[config.mk]
export PLATFORM = ihp-sg13g2
export DESIGN_NAME = uart_rx_fifo_writer
export DESIGN_NICKNAME = d
export VERILOG_FILES = /design/src/rtl/uart_rx_fifo_writer.sv
export SDC_FILE = /design/constraint.sdc
export NUM_CORES = 1
export LEC_CHECK = 0
export BUFFER_PORTS_ARGS = -buffer_cell sg13g2_buf_4
export CORE_MARGIN = 20
export CORE_UTILIZATION = 57
export DETAILED_ROUTE_END_ITERATION = 6
export PLACE_DENSITY_LB_ADDON = 0.08
export SLEW_MARGIN = 20
export SYNTH_ARGS = -nofsm -noshare
export SYNTH_HDL_FRONTEND = slang
export SYNTH_SLANG_ARGS = --single-unit
export TNS_END_PERCENT = 20
[constraint.sdc]
create_clock -name clk -period 1.5 [get_ports clk]
set_clock_uncertainty 0.1 [all_clocks]
set_input_delay 0.075 -clock clk [delete_from_list [all_inputs] [get_ports clk]]
set_output_delay 0.075 -clock clk [all_outputs]
set_load 0.02 [all_outputs]
[src/rtl/uart_rx_fifo_writer.sv]
// 8N1 UART receiver with 16x oversampling; each good byte becomes a single-cycle FIFO write.
// Define UART_RX_PARITY_EN for 8E1 frames with parity checking (PARITY state, parityErr output).
//
// state  | meaning
// IDLE   | line idle, waiting for a falling edge on rxs
// START  | validating the start bit at its midpoint
// DATA   | sampling 8 data bits, LSB first
// PARITY | sampling the even-parity bit (UART_RX_PARITY_EN only)
// STOP   | sampling the stop bit; write, overflow or framing error
// BREAK  | line held low after a framing error, waiting for idle
module uart_rx_fifo_writer #(
  parameter int CLK_FREQ   = 50_000_000,
  parameter int BAUD_RATE  = 9600,
  parameter int OVERSAMPLE = 16,
  parameter int TICK_COUNT = CLK_FREQ / (BAUD_RATE * OVERSAMPLE)
) (
  input  logic       clk,
  input  logic       rst,
  input  logic       rxData,
  input  logic       full,
  output logic       wrEn,
  output logic [7:0] din,
  output logic       frameErr,
  output logic       overflow,
  output logic       parityErr,
  output logic       busy
);

  localparam int TW = (TICK_COUNT > 1) ? $clog2(TICK_COUNT) : 1;
  localparam logic [TW-1:0] TICK_LAST = TW'(TICK_COUNT - 1);

`ifdef UART_RX_PARITY_EN
  typedef enum logic [2:0] {IDLE, START, DATA, PARITY, STOP, BREAK} stateT;
`else
  typedef enum logic [2:0] {IDLE, START, DATA, STOP, BREAK} stateT;
`endif

  stateT state, nextState;

  logic          rxMeta, rxs;
  logic [TW-1:0] tickCnt;
  logic          tick;
  logic [3:0]    sampleCnt;
  logic [2:0]    bitCnt;
  logic [7:0]    shiftReg;
  logic          midSample;
  logic          startFrame, startData, shiftEn;
  logic          doWrite, doOverflow, doFrameErr, doParityErr;
`ifdef UART_RX_PARITY_EN
  logic          parLatch, parMismatch;
`endif

  assign tick      = (tickCnt == TICK_LAST);
  assign midSample = tick && (sampleCnt == 4'd15);
  assign busy      = (state != IDLE);

  always_ff @(posedge clk or posedge rst) begin
    if (rst) begin
      rxMeta <= 1'b1;
      rxs    <= 1'b1;
    end else begin
      rxMeta <= rxData;
      rxs    <= rxMeta;
    end
  end

  always_ff @(posedge clk or posedge rst) begin
    if (rst) state <= IDLE;
    else     state <= nextState;
  end

  always_comb begin
    nextState   = state;
    startFrame  = 1'b0;
    startData   = 1'b0;
    shiftEn     = 1'b0;
    doWrite     = 1'b0;
    doOverflow  = 1'b0;
    doFrameErr  = 1'b0;
    doParityErr = 1'b0;
`ifdef UART_RX_PARITY_EN
    parLatch    = 1'b0;
`endif
    case (state)
      IDLE: begin
        if (!rxs) begin
          nextState  = START;
          startFrame = 1'b1;
        end
      end
      // the tick that moves the sample count from 6 to 7 is mid start bit
      START: begin
        if (tick && sampleCnt == 4'd6) begin
          if (!rxs) begin
            nextState = DATA;
            startData = 1'b1;
          end else begin
            nextState = IDLE;
          end
        end
      end
      DATA: begin
        if (midSample) begin
          shiftEn = 1'b1;
          if (bitCnt == 3'd7) begin
`ifdef UART_RX_PARITY_EN
            nextState = PARITY;
`else
            nextState = STOP;
`endif
          end
        end
      end
`ifdef UART_RX_PARITY_EN
      PARITY: begin
        if (midSample) begin
          parLatch  = 1'b1;
          nextState = STOP;
        end
      end
`endif
      STOP: begin
        if (midSample) begin
          if (!rxs) begin
            doFrameErr = 1'b1;
`ifdef UART_RX_PARITY_EN
            doParityErr = parMismatch;
`endif
            nextState  = BREAK;
          end else begin
            nextState = IDLE;
`ifdef UART_RX_PARITY_EN
            if (parMismatch) doParityErr = 1'b1;
            else if (full)   doOverflow  = 1'b1;
            else             doWrite     = 1'b1;
`else
            if (full) doOverflow = 1'b1;
            else      doWrite    = 1'b1;
`endif
          end
        end
      end
      BREAK: begin
        if (rxs) nextState = IDLE;
      end
      default: nextState = IDLE;
    endcase
  end

  always_ff @(posedge clk or posedge rst) begin
    if (rst) begin
      tickCnt   <= '0;
      sampleCnt <= 4'd0;
      bitCnt    <= 3'd0;
      shiftReg  <= 8'd0;
    end else begin
      if (startFrame || tick) tickCnt <= '0;
      else                    tickCnt <= tickCnt + 1'b1;
      if (startFrame || startData) sampleCnt <= 4'd0;
      else if (tick)               sampleCnt <= sampleCnt + 4'd1;
      if (startData)    bitCnt <= 3'd0;
      else if (shiftEn) bitCnt <= bitCnt + 3'd1;
      if (shiftEn) shiftReg <= {rxs, shiftReg[7:1]};
    end
  end

  always_ff @(posedge clk or posedge rst) begin
    if (rst) begin
      wrEn     <= 1'b0;
      din      <= 8'd0;
      frameErr <= 1'b0;
      overflow <= 1'b0;
    end else begin
      wrEn     <= doWrite;
      frameErr <= doFrameErr;
      overflow <= doOverflow;
      if (doWrite) din <= shiftReg;
    end
  end

`ifdef UART_RX_PARITY_EN
  always_ff @(posedge clk or posedge rst) begin
    if (rst) begin
      parMismatch <= 1'b0;
      parityErr   <= 1'b0;
    end else begin
      if (parLatch) parMismatch <= rxs ^ (^shiftReg);
      parityErr <= doParityErr;
    end
  end
`else
  assign parityErr = doParityErr;
`endif

endmodule

# After elaboration in Yosys (flattened, before gate mapping)
# Index checks and enable logic that the tools add are counted.
[totals]
ff_bits = 40
inputBits = 4
output_inout_bits = 13
[op_classes]
add_sub_neg = 3
eq_ne = 14
mux = 30
n_reduce_logical = 9
[op_table]
columns = ["operator", "n"]
rows = [
  ["2-to-1 mux 3 bit", 9],
  ["2-to-1 mux 1 bit", 16],
  ["case mux 3 bit (5 select lines)", 1],
  ["!= test 2 bit (second input constant)", 6],
  ["adder 9 x 1 -> 9 bit (second input constant)", 1],
  ["== test 9 bit (second input constant)", 1],
  ["2-to-1 mux 9 bit", 1],
  ["2-to-1 mux 4 bit", 2],
  ["== test 3 x 2 -> 1 bit (second input constant)", 2],
  ["== test 3 bit (second input constant)", 2],
  ["AND reduction 6 bit", 1],
  ["adder 4 x 1 -> 4 bit (second input constant)", 1],
  ["== test 4 x 3 -> 1 bit (second input constant)", 1],
  ["== test 4 bit (second input constant)", 1],
  ["nonzero test 2 bit", 2],
  ["adder 3 x 1 -> 3 bit (second input constant)", 1],
  ["== test 3 x 1 -> 1 bit (second input constant)", 1],
  ["logical NOT 3 bit", 1],
  ["nonzero test 3 bit", 1],
  ["logical AND 1 bit", 2],
  ["logical OR 1 bit", 2],
  ["2-to-1 mux 2 bit", 1],
]

# Depth between registers and ports, before layout
# Gate-level depths: netlist (run 1).
[depth]
word_depth = 6
mapped_depth = 8

# Least setup slack after synthesis (run 1)
# OpenSTA, ideal clock, no wires.
[synth_timing]
path_kind = "reg-to-reg"
start = "register tickCnt[5]"
end = "register din[0]"
t_arrival_ns = 1.064
required_time_ns = 1.281
setup_slack_ns = 0.217
stages_incl_launch_ff = 8
period_less_slack_ns = 1.283
path_cell_list = "dfrbpq_1 > nand2b_1 > nor4_2 > and2_1 > buf_8 > nand4_1 > buf_4 > mux2_1"
[synth_via]
elab_chain_cells = 4
[synth_lines]
columns = ["item", "line_no", "text"]
rows = [
  ["start, declared", "41", "logic [TW-1:0] tickCnt;"],
  ["start signal, assigned", "158", "else tickCnt <= tickCnt + 1'b1;"],
  ["== test 9 bit", "53", "assign tick = (tickCnt == TICK_LAST);"],
  ["logical AND 1 bit", "54", "assign midSample = tick && (sampleCnt == 4'd15);"],
  ["2-to-1 mux 1 bit", "123", "if (midSample) begin"],
  ["2-to-1 mux 1 bit", "84", "case (state)"],
  ["end signal, assigned", "177", "if (doWrite) din <= shiftReg;"],
  ["end, declared", "22", "output logic [7:0] din,"],
]
# No other way between the ends.
# A chain may end at the register's enable or synchronous reset.

# Final worst setup path (run 1)
[layout_timing]
start = "register sampleCnt[1]"
end = "register shiftReg[1]"
[layout_via]
elab_chain_cells = 4
[layout_lines]
columns = ["item", "line_no", "text"]
rows = [
  ["start, declared", "43", "logic [3:0] sampleCnt;"],
  ["start signal, assigned", "160", "else if (tick) sampleCnt <= sampleCnt + 4'd1;"],
  ["== test 4 bit", "54", ""],
  ["logical AND 1 bit", "54", ""],
  ["2-to-1 mux 1 bit", "103", "if (midSample) begin"],
  ["2-to-1 mux 1 bit", "84", ""],
  ["end signal, assigned", "163", "if (shiftEn) shiftReg <= {rxs, shiftReg[7:1]};"],
  ["end, declared", "45", "logic [7:0] shiftReg;"],
]
# No other way between the ends.

==> flow_metrics.tcl, run 1 <==
set metrics [dict create \
    finalNetCount 207 \
    initial_core_util 0.612 \
    grt_start_max_net_pins 9 \
    dieWidth_um 117 \
    n_antenna_cell 0 \
    cap_violations 0 \
    drt_iter0_drc 90 \
    synth_cell_types 31 \
    synth_compound_area_frac 0.0628 \
    cts_setup_buffers 0 \
    cts.reportedPaths.clkPinSlew_ns 0.04 \
    wl_metal3_um 2080 \
    critPathKind "reg -> reg" \
    portBuffers 15 \
    maxSlewViolCount 0 \
    path_cells "and4_2 > and3_1 > nand3_1 > buf_1 > mux2_1" \
    clock_latency_ns 0.22 \
    period_needed_ns 1.36 \
    leakage_uw 0.131 \
    finalPower_uw 2220 \
    regToRegSetupSlack_ns 0.14 \
    cts_buffer_depth 2 \
    synth_comb_area_leader "simple AND/OR/NAND/NOR gates" \
    yosysWarnings 1 \
    vias 1272 \
    routed_wl_um 4760 \
    synth_top_cell_by_area "dfrbpq_1" \
    cts_sinks 40 \
    seq_power_share 0.728 \
    fp-row-count 19 \
    switching_power_uw 364 \
    grt_antenna_before_repair 0 \
    tap-cell-count 0 \
    final.setup.tns_ns 0 \
    instances_no_fill 201 \
    required_ns 1.50 \
    setup_viol 0 \
    wl_metal2_um 2570 \
    intPower_uw 1860 \
    ys_top_cells_by_area "dfrbpq_1 58%, mux2_1 8.1%, o21ai_1 3.0%" \
    layout-drive-gt1-share 0.149 \
    die_h_um 117 \
    placed_area_um2 3580 \
    gp_congestion 0.473 \
    wl_metal4_um 105 \
    max_slew_margin 0.901 \
    core_area_um2 5480 \
    finalInstanceArea_um2 3760 \
    htree_levels 3 \
    status "completed" \
    slowest_delay_ns 0.25 \
    dpl.hpwl_um 3690 \
    dieArea_um2 13600 \
    synthesis.area_per_instance_um2 20.3 \
    netlist_area_um2 3350 \
    cp-end-kind "flip-flop" \
    crit_path_max_fanout 8 \
    startpoint_type "flip-flop" \
    fillers 251 \
    route.detailed.drc 0 \
    vias_per_cell 6.33 \
    root_buffer "buf_4" \
    tightest_slew_ns 0.248 \
    timing.fmax_ghz 0.736 \
    fin_crit_sh 0.906 \
    syn_to_final_growth_pct 12.0 \
    finalHoldViolCount 0 \
    grt_pass1_vias 1328 \
    firstDrtPassIters 4 \
    rsz0062_at_grt "false" \
    seq_area_frac_synth 0.584 \
    yosys.area_share.simple 0.177 \
    switching_share 0.164 \
    ys_ff_latch 40 \
    dp.cells 190 \
    cts_inserted_buffers 9 \
    drv_fanout 0 \
    io_pins 17 \
    synthCells 165 \
    synth_mux_area_frac 0.0871 \
    grt_first_pass_wirelength_um 8060 \
    arrival_ns 1.36 \
    peakVddDrop_mv 5.11 \
    synth_xor_area_frac 0.0390 \
    power.share.combinational 0.075 \
    power.share.clock 0.197 \
    p_per_area_nw_per_um2 592 \
    utilization 0.685 \
    syn-num-nets 169 \
    synth.top_cell.area_share 0.584 \
    cp_slowest_cell "and4_2" \
    drtAntennaViolNets 0 \
    hold_path.class "in -> async" \
    grt_use_total 0.0522 \
    cts_tree "done" \
    wire_per_inst_um 23.7 \
    grt_overflow_total 0 \
]
layout make-up:
class,instances,area (um2),share of cell area
inverters,9,49.0,0.0130
multi-input cells,108,1230,0.327
flip-flops and latches,40,1960,0.522
clock buffers,9,131,0.0348
tie cells,1,7.26,0.00193
repair buffers,34,381,0.101
routing by layer:
layer | vias up | GRT usage | part of all wire
Metal2 | 573 | 0.131 | 0.54
Metal1 | 676 | - | -
Metal5 | - | 0 | 0
Metal3 | 23 | 0.0828 | 0.44
Metal4 | 0 | 0.00104 | 0.022
worst max-delay path: cells and delay by family (launching register included):
family	cells	cell delay, ns
and+or+nand+nor	3	0.54
buffers and inverters	1	0.19
DFF	1	0.24
muxes	1	0.17
sequential cells by signal, indices dropped and copies added (netlist names), 3 cells and up:
register	cells
state	3
tickCnt	9
sampleCnt	4
bitCnt	3
din	8
shiftReg	8
Yosys cell counts, drive strengths merged:
cell,count
mux2,16
dfrbpq,40
nand3b,2
o21ai,11
and2,3
xor2,5
or2,2
a21oi,8
nand2,6
xnor2,4
nor2b,3
and4,3
buf,7
and3,1
nor4,4
or4,1
nand2b,6
nor3,3
inv,9
nand4,7
nor2,13
tielo,1
nand3,7
a21o,3
cell usage in the layout, fill, tap and decap left out:
master and count:
inv_1 9, nand3_1 7, and4_2 1, o21ai_1 11, buf_4 25, nor4_1 3
nor2_1 13, or2_1 2, and2_1 3, dlygate4sd3_1 2, nor3_1 2, nor2b_1 3
nand4_1 7, nand2b_1 6, nand2_1 5, tielo 1, dfrbpq_1 40, mux2_2 1
a21o_1 3, and3_1 1, buf_1 16, nand2_2 1, a21oi_1 8, and4_1 2
or4_1 1, nor3_2 1, xor2_1 5, nor4_2 1, xnor2_1 4, nand3b_1 2
mux2_1 15
per-stage QoR:
| stage | hold slack [ns] | worst slack, ns |
|---|---|---|
| after floorplan | 0.0258 | 0.217 |
| after global placement | 0.0859 | 0.142 |
| after detailed placement | 0.0864 | 0.109 |
| after CTS | 0.0681 | 0.0936 |
| after global routing | 0.0646 | 0.00734 |
| final | 0.0565 | 0.141 |
what timing repair did:
item                                    CTS  global route
endpoints found under the setup margin    0             8
resized for setup                         0             3
hold buffers                              2             0
endpoints found under the hold margin     3             0
worst paths after layout:
check / start / endpoint / cells after the start
setup / recovery: sampleCnt[1] / shiftReg[1] / 5
hold / removal: rst / tickCnt[4] / 2
setup reg to reg: sampleCnt[1] / shiftReg[1] / 5
hold reg to reg: rxMeta / rxs / 0
max in group asynchronous: rst / overflow / 4
min in group clk: rxMeta / rxs / 0
power groups by stage:
stage	registers [uW]	logic, uW	clock network, uW
6_report	1620	167	438
4_1_cts	1620	169	447
3_5_place_dp	1640	163	0
5_1_grt	1630	187	483
3_3_place_gp	1630	152	0
2_1_floorplan	1620	125	0
cell families after synthesis:
family	Yosys count
muxes	16
AOI/OAI and AO/OA	22
and+or+nand+nor	61
DFF	40
other	1
xor gates and xnor gates	9
buffers and inverters	16
(Power assumes the default switching activity.)
==> run 2, diff against run 1 <==
--- a/config.mk
+++ b/config.mk
@@ -6,6 +6,7 @@
 export NUM_CORES = 1
 export LEC_CHECK = 0
 export BUFFER_PORTS_ARGS = -buffer_cell sg13g2_buf_4
+export CORE_ASPECT_RATIO = 1.2
 export CORE_MARGIN = 20
 export CORE_UTILIZATION = 57
 export DETAILED_ROUTE_END_ITERATION = 6
==> flow_metrics.tcl, run 2 (same netlist as run 1, synthesis figures left out) <==
set metrics [dict create \
    startpoint_type "flip-flop" \
    grt_antenna_before_repair 0 \
    initial_core_util 0.607 \
    wire_per_inst_um 23.3 \
    grt_overflow_total 0 \
    cts_tree "done" \
    required_ns 1.50 \
    drtAntennaViolNets 0 \
    die_h_um 124 \
    fillers 264 \
    grt_use_total 0.0503 \
    slowest_delay_ns 0.25 \
    vias_per_cell 6.27 \
    status "completed" \
    grt_start_max_net_pins 9 \
    maxSlewViolCount 0 \
    finalNetCount 208 \
    dpl.hpwl_um 3560 \
    htree_levels 3 \
    wl_metal3_um 2010 \
    arrival_ns 1.38 \
    largestRegisters "tickCnt x9, din x8, shiftReg x8" \
    period_needed_ns 1.38 \
    cts_setup_buffers 0 \
    largest_register "tickCnt" \
    p_per_area_nw_per_um2 590 \
    path_cells "and4_2 > and3_1 > nand3_1 > buf_1 > mux2_1" \
    gp_congestion 0.473 \
    cts_inserted_buffers 9 \
    route.detailed.drc 0 \
    routed_wl_um 4710 \
    finalInstanceArea_um2 3760 \
    io_pins 17 \
    fin_crit_sh 0.922 \
    cts_sinks 40 \
    vias 1266 \
    n_antenna_cell 0 \
    root_buffer "buf_4" \
    tap-cell-count 0 \
    layout-drive-gt1-share 0.153 \
    cts_buffer_depth 2 \
    crit_path_max_fanout 8 \
    final.setup.tns_ns 0 \
    wl_metal4_um 70 \
    cp_slowest_cell "and4_2" \
    final_cell_mix "40 x dfrbpq_1, 25 x buf_4, 16 x buf_1" \
    hold_path.class "reg -> reg" \
    portBuffers 15 \
    syn_to_final_growth_pct 12.3 \
    grt_pass1_vias 1319 \
    placed_area_um2 3590 \
    dieArea_um2 13600 \
    timing.fmax_ghz 0.723 \
    dieWidth_um 110 \
    whs_path_depth 0 \
    wl_metal2_um 2630 \
    largest_reg_flops 9 \
    layout_commonest_cell "dfrbpq_1" \
    cp-end-kind "flip-flop" \
    drv_fanout 0 \
    cts.reportedPaths.clkPinSlew_ns 0.04 \
    fp-row-count 21 \
    rsz0062_at_grt "false" \
    leakage_uw 0.131 \
    cap_violations 0 \
    core_area_um2 5520 \
    finalHoldViolCount 0 \
    setup_viol 0 \
    firstDrtPassIters 4 \
    peakVddDrop_mv 3.58 \
    reg2reg_depth 5 \
    clock_latency_ns 0.22 \
    max_slew_margin 0.912 \
    drt_iter0_drc 54 \
    grt_first_pass_wirelength_um 7700 \
    critPathKind "reg -> reg" \
    tightest_slew_ns 0.220 \
    hold_slack_ns 0.100 \
]
-- run 2: cell count changes in the layout (fill, tap and decap cells not counted) --
cell and delta:
buf_2 +1
-- run 2: layout make-up --
cell class,instances,area [um2],area share
clock buffers,9,131,0.0347
inverters,9,49.0,0.0130
multi-input cells,108,1230,0.326
tie cells,1,7.26,0.00193
flip-flops and latches,40,1960,0.520
repair buffers,35,390,0.104
-- run 2: timing repair --
action / in CTS / in global routing
resized for setup: 0 / 3
endpoints found under the setup margin: 0 / 8
hold buffers: 2 / 0
endpoints found under the hold margin: 3 / 0
-- run 2: worst max-delay path, delay by kind of cell (launching register included) --
| kind | cells | cell delay [ns] |
|---|---|---|
| AND/OR/NAND/NOR | 3 | 0.54 |
| flip-flops | 1 | 0.24 |
| buffers and inverters | 1 | 0.20 |
| multiplexers | 1 | 0.18 |
-- run 2: stage by stage --
step                setup slack, ns  utilization  instances  total power [uW]
finish                        0.117        0.681        202              2220
floorplan                     0.217            -        165              1750
global route                 0.0442        0.681        202              2300
detailed placement           0.0718        0.650        191              1790
CTS                          0.0609        0.680        202              2240
global placement              0.135        0.650        191              1780
-- run 2: per-layer routing --
metal   track usage  part of all wire  up-vias
Metal5            0                 0        -
Metal1            -                 -      676
Metal4            0             0.015        0
Metal2        0.134              0.56      574
Metal3       0.0745              0.43       16
-- run 2: report_power, final --
group          switching, uW  internal, uW
logic                   80.4          82.1
clock network            217           220
registers               62.4          1560
total                    360          1860
-- run 2: worst paths after layout --
check | start | slack, ns | endpoint
min reg2reg | rxMeta | 0.10 | rxs
min in group asynchronous | rst | 0.11 | rxs
max | sampleCnt[1] | 0.12 | shiftReg[6]
max reg2reg | sampleCnt[1] | 0.12 | shiftReg[6]
min | rxMeta | 0.10 | rxs
max in group asynchronous | rst | 0.81 | din[5]
==> run 3, diff against run 2 <==
--- a/config.mk
+++ b/config.mk
@@ -10,7 +10,7 @@
 export CORE_MARGIN = 20
 export CORE_UTILIZATION = 57
 export DETAILED_ROUTE_END_ITERATION = 6
-export PLACE_DENSITY_LB_ADDON = 0.08
+export PLACE_DENSITY = 0.85
 export SLEW_MARGIN = 20
 export SYNTH_ARGS = -nofsm -noshare
 export SYNTH_HDL_FRONTEND = slang
==> flow_metrics.tcl, run 3 (same netlist as run 1, synthesis figures left out) <==
set metrics [dict create \
    multi_input_area_um2 1230 \
    route.detailed.drc 0 \
    drt_iter0_drc 57 \
    cts_sinks 40 \
    largestRegisters "tickCnt x9, din x8, shiftReg x8" \
    root_buffer "buf_4" \
    final_cell_mix "40 x dfrbpq_1, 24 x buf_4, 15 x mux2_1, 15 x buf_1, 13 x nor2_1" \
    largest_reg_flops 9 \
    htree_levels 3 \
    final.setup.tns_ns 0 \
    core_area_um2 5520 \
    dieArea_um2 13600 \
    n_antenna_cell 0 \
    grt_overflow_total 0 \
    layout-drive-gt1-share 0.145 \
    startpoint_type "flip-flop" \
    fp-row-count 21 \
    dp_slack_ns 0.0729 \
    gp_congestion 0.481 \
    cts_setup_buffers 0 \
    wire_per_inst_um 26.2 \
    tightest_slew_ns 0.237 \
    drv_fanout 0 \
    wl_metal3_um 2070 \
    seqCellArea_um2 1960 \
    layout_commonest_cell "dfrbpq_1" \
    grt_start_max_net_pins 9 \
    io_pins 17 \
    tap-cell-count 0 \
    regToRegSetupSlack_ns 0.07 \
    finalHoldViolCount 0 \
    required_ns 1.50 \
    largest_register "tickCnt" \
    finalNetCount 206 \
    cp-end-kind "flip-flop" \
    wl_metal4_um 230 \
    clock_latency_ns 0.22 \
    dieWidth_um 110 \
    grt_first_pass_wirelength_um 8730 \
    syn_to_final_growth_pct 11.6 \
    die_h_um 124 \
    crit_path_max_fanout 8 \
    maxSlewViolCount 0 \
    cap_violations 0 \
    cts_inserted_buffers 9 \
    portBuffers 15 \
    fin_crit_sh 0.952 \
    wl_metal2_um 2940 \
    cts.reportedPaths.clkPinSlew_ns 0.04 \
    hold_path.class "in -> async" \
    fillers 242 \
    leakage_uw 0.136 \
    slowest_delay_ns 0.26 \
    critPathKind "reg -> reg" \
    vias_per_cell 6.76 \
    vias 1351 \
    status "completed" \
    drtAntennaViolNets 0 \
    cts_tree "done" \
    crit_family "simple AND/OR/NAND/NOR gates" \
    routed_wl_um 5240 \
    top_layer_used "Metal4" \
    cts_buffer_depth 2 \
    cp_slowest_cell "and4_1" \
    max_slew_margin 0.905 \
    grt_pass1_vias 1317 \
    grt_antenna_before_repair 0 \
    p_per_area_nw_per_um2 594 \
    arrival_ns 1.43 \
    cp_num_buf_inv 1 \
    period_needed_ns 1.43 \
    peakVddDrop_mv 7.85 \
    firstDrtPassIters 4 \
    finalInstanceArea_um2 3740 \
    setup_slack_ns 0.0721 \
    initial_core_util 0.607 \
    dpl.hpwl_um 3990 \
    path_cells "and4_1 > nand2_1 > nor2_1 > nand4_1 > buf_2 > mux2_1" \
    setup_viol 0 \
    placed_area_um2 3580 \
    grt_use_total 0.0588 \
    rsz0062_at_grt "false" \
    timing.fmax_ghz 0.700 \
]
==> run 3: power breakdown <==
group	internal, uW	total, uW	switching [uW]
sequential	1560	1620	62.3
combinational	81.5	163	81.4
clock	219	439	220
total	1860	2220	364
==> run 3: metal layers <==
layer	vias to the layer above	global-route usage
Metal5	-	0
Metal2	620	0.159
Metal3	53	0.0840
Metal1	678	-
Metal4	0	0.00245
==> run 3: per-stage QoR <==
stage / util / total power (uW) / hold slack (ns) / std cells
4_1_cts: 0.677 / 2240 / 0.0871 / 200
6_report: 0.677 / 2220 / 0.0898 / 200
3_5_place_dp: 0.647 / 1800 / 0.0865 / 189
5_1_grt: 0.677 / 2300 / 0.0973 / 200
2_1_floorplan: - / 1750 / 0.0258 / 165
3_3_place_gp: 0.647 / 1780 / 0.0842 / 189
==> run 3: layout make-up <==
type	instances	area share
multi-input cells	108	0.328
flip-flops and latches	40	0.524
repair buffers	33	0.0984
clock buffers	9	0.0349
inverters	9	0.0131
tie cells	1	0.00194
==> run 3: final timing paths <==
kind | from | endpoint | cells after the start
max | sampleCnt[1] | din[2] | 6
min | rst | shiftReg[4] | 2
max reg2reg | sampleCnt[1] | din[2] | 6
min reg2reg | rxMeta | rxs | 0
max in group asynchronous | rst | state[0] | 3
min in group clk | rxMeta | rxs | 0
==> run 3: repair_timing <==
| item | in CTS | in global routing |
|---|---|---|
| hold buffers | 2 | 0 |
| resized for setup | 0 | 1 |
| setup endpoints to repair | 0 | 8 |
| hold endpoints to repair | 3 | 0 |
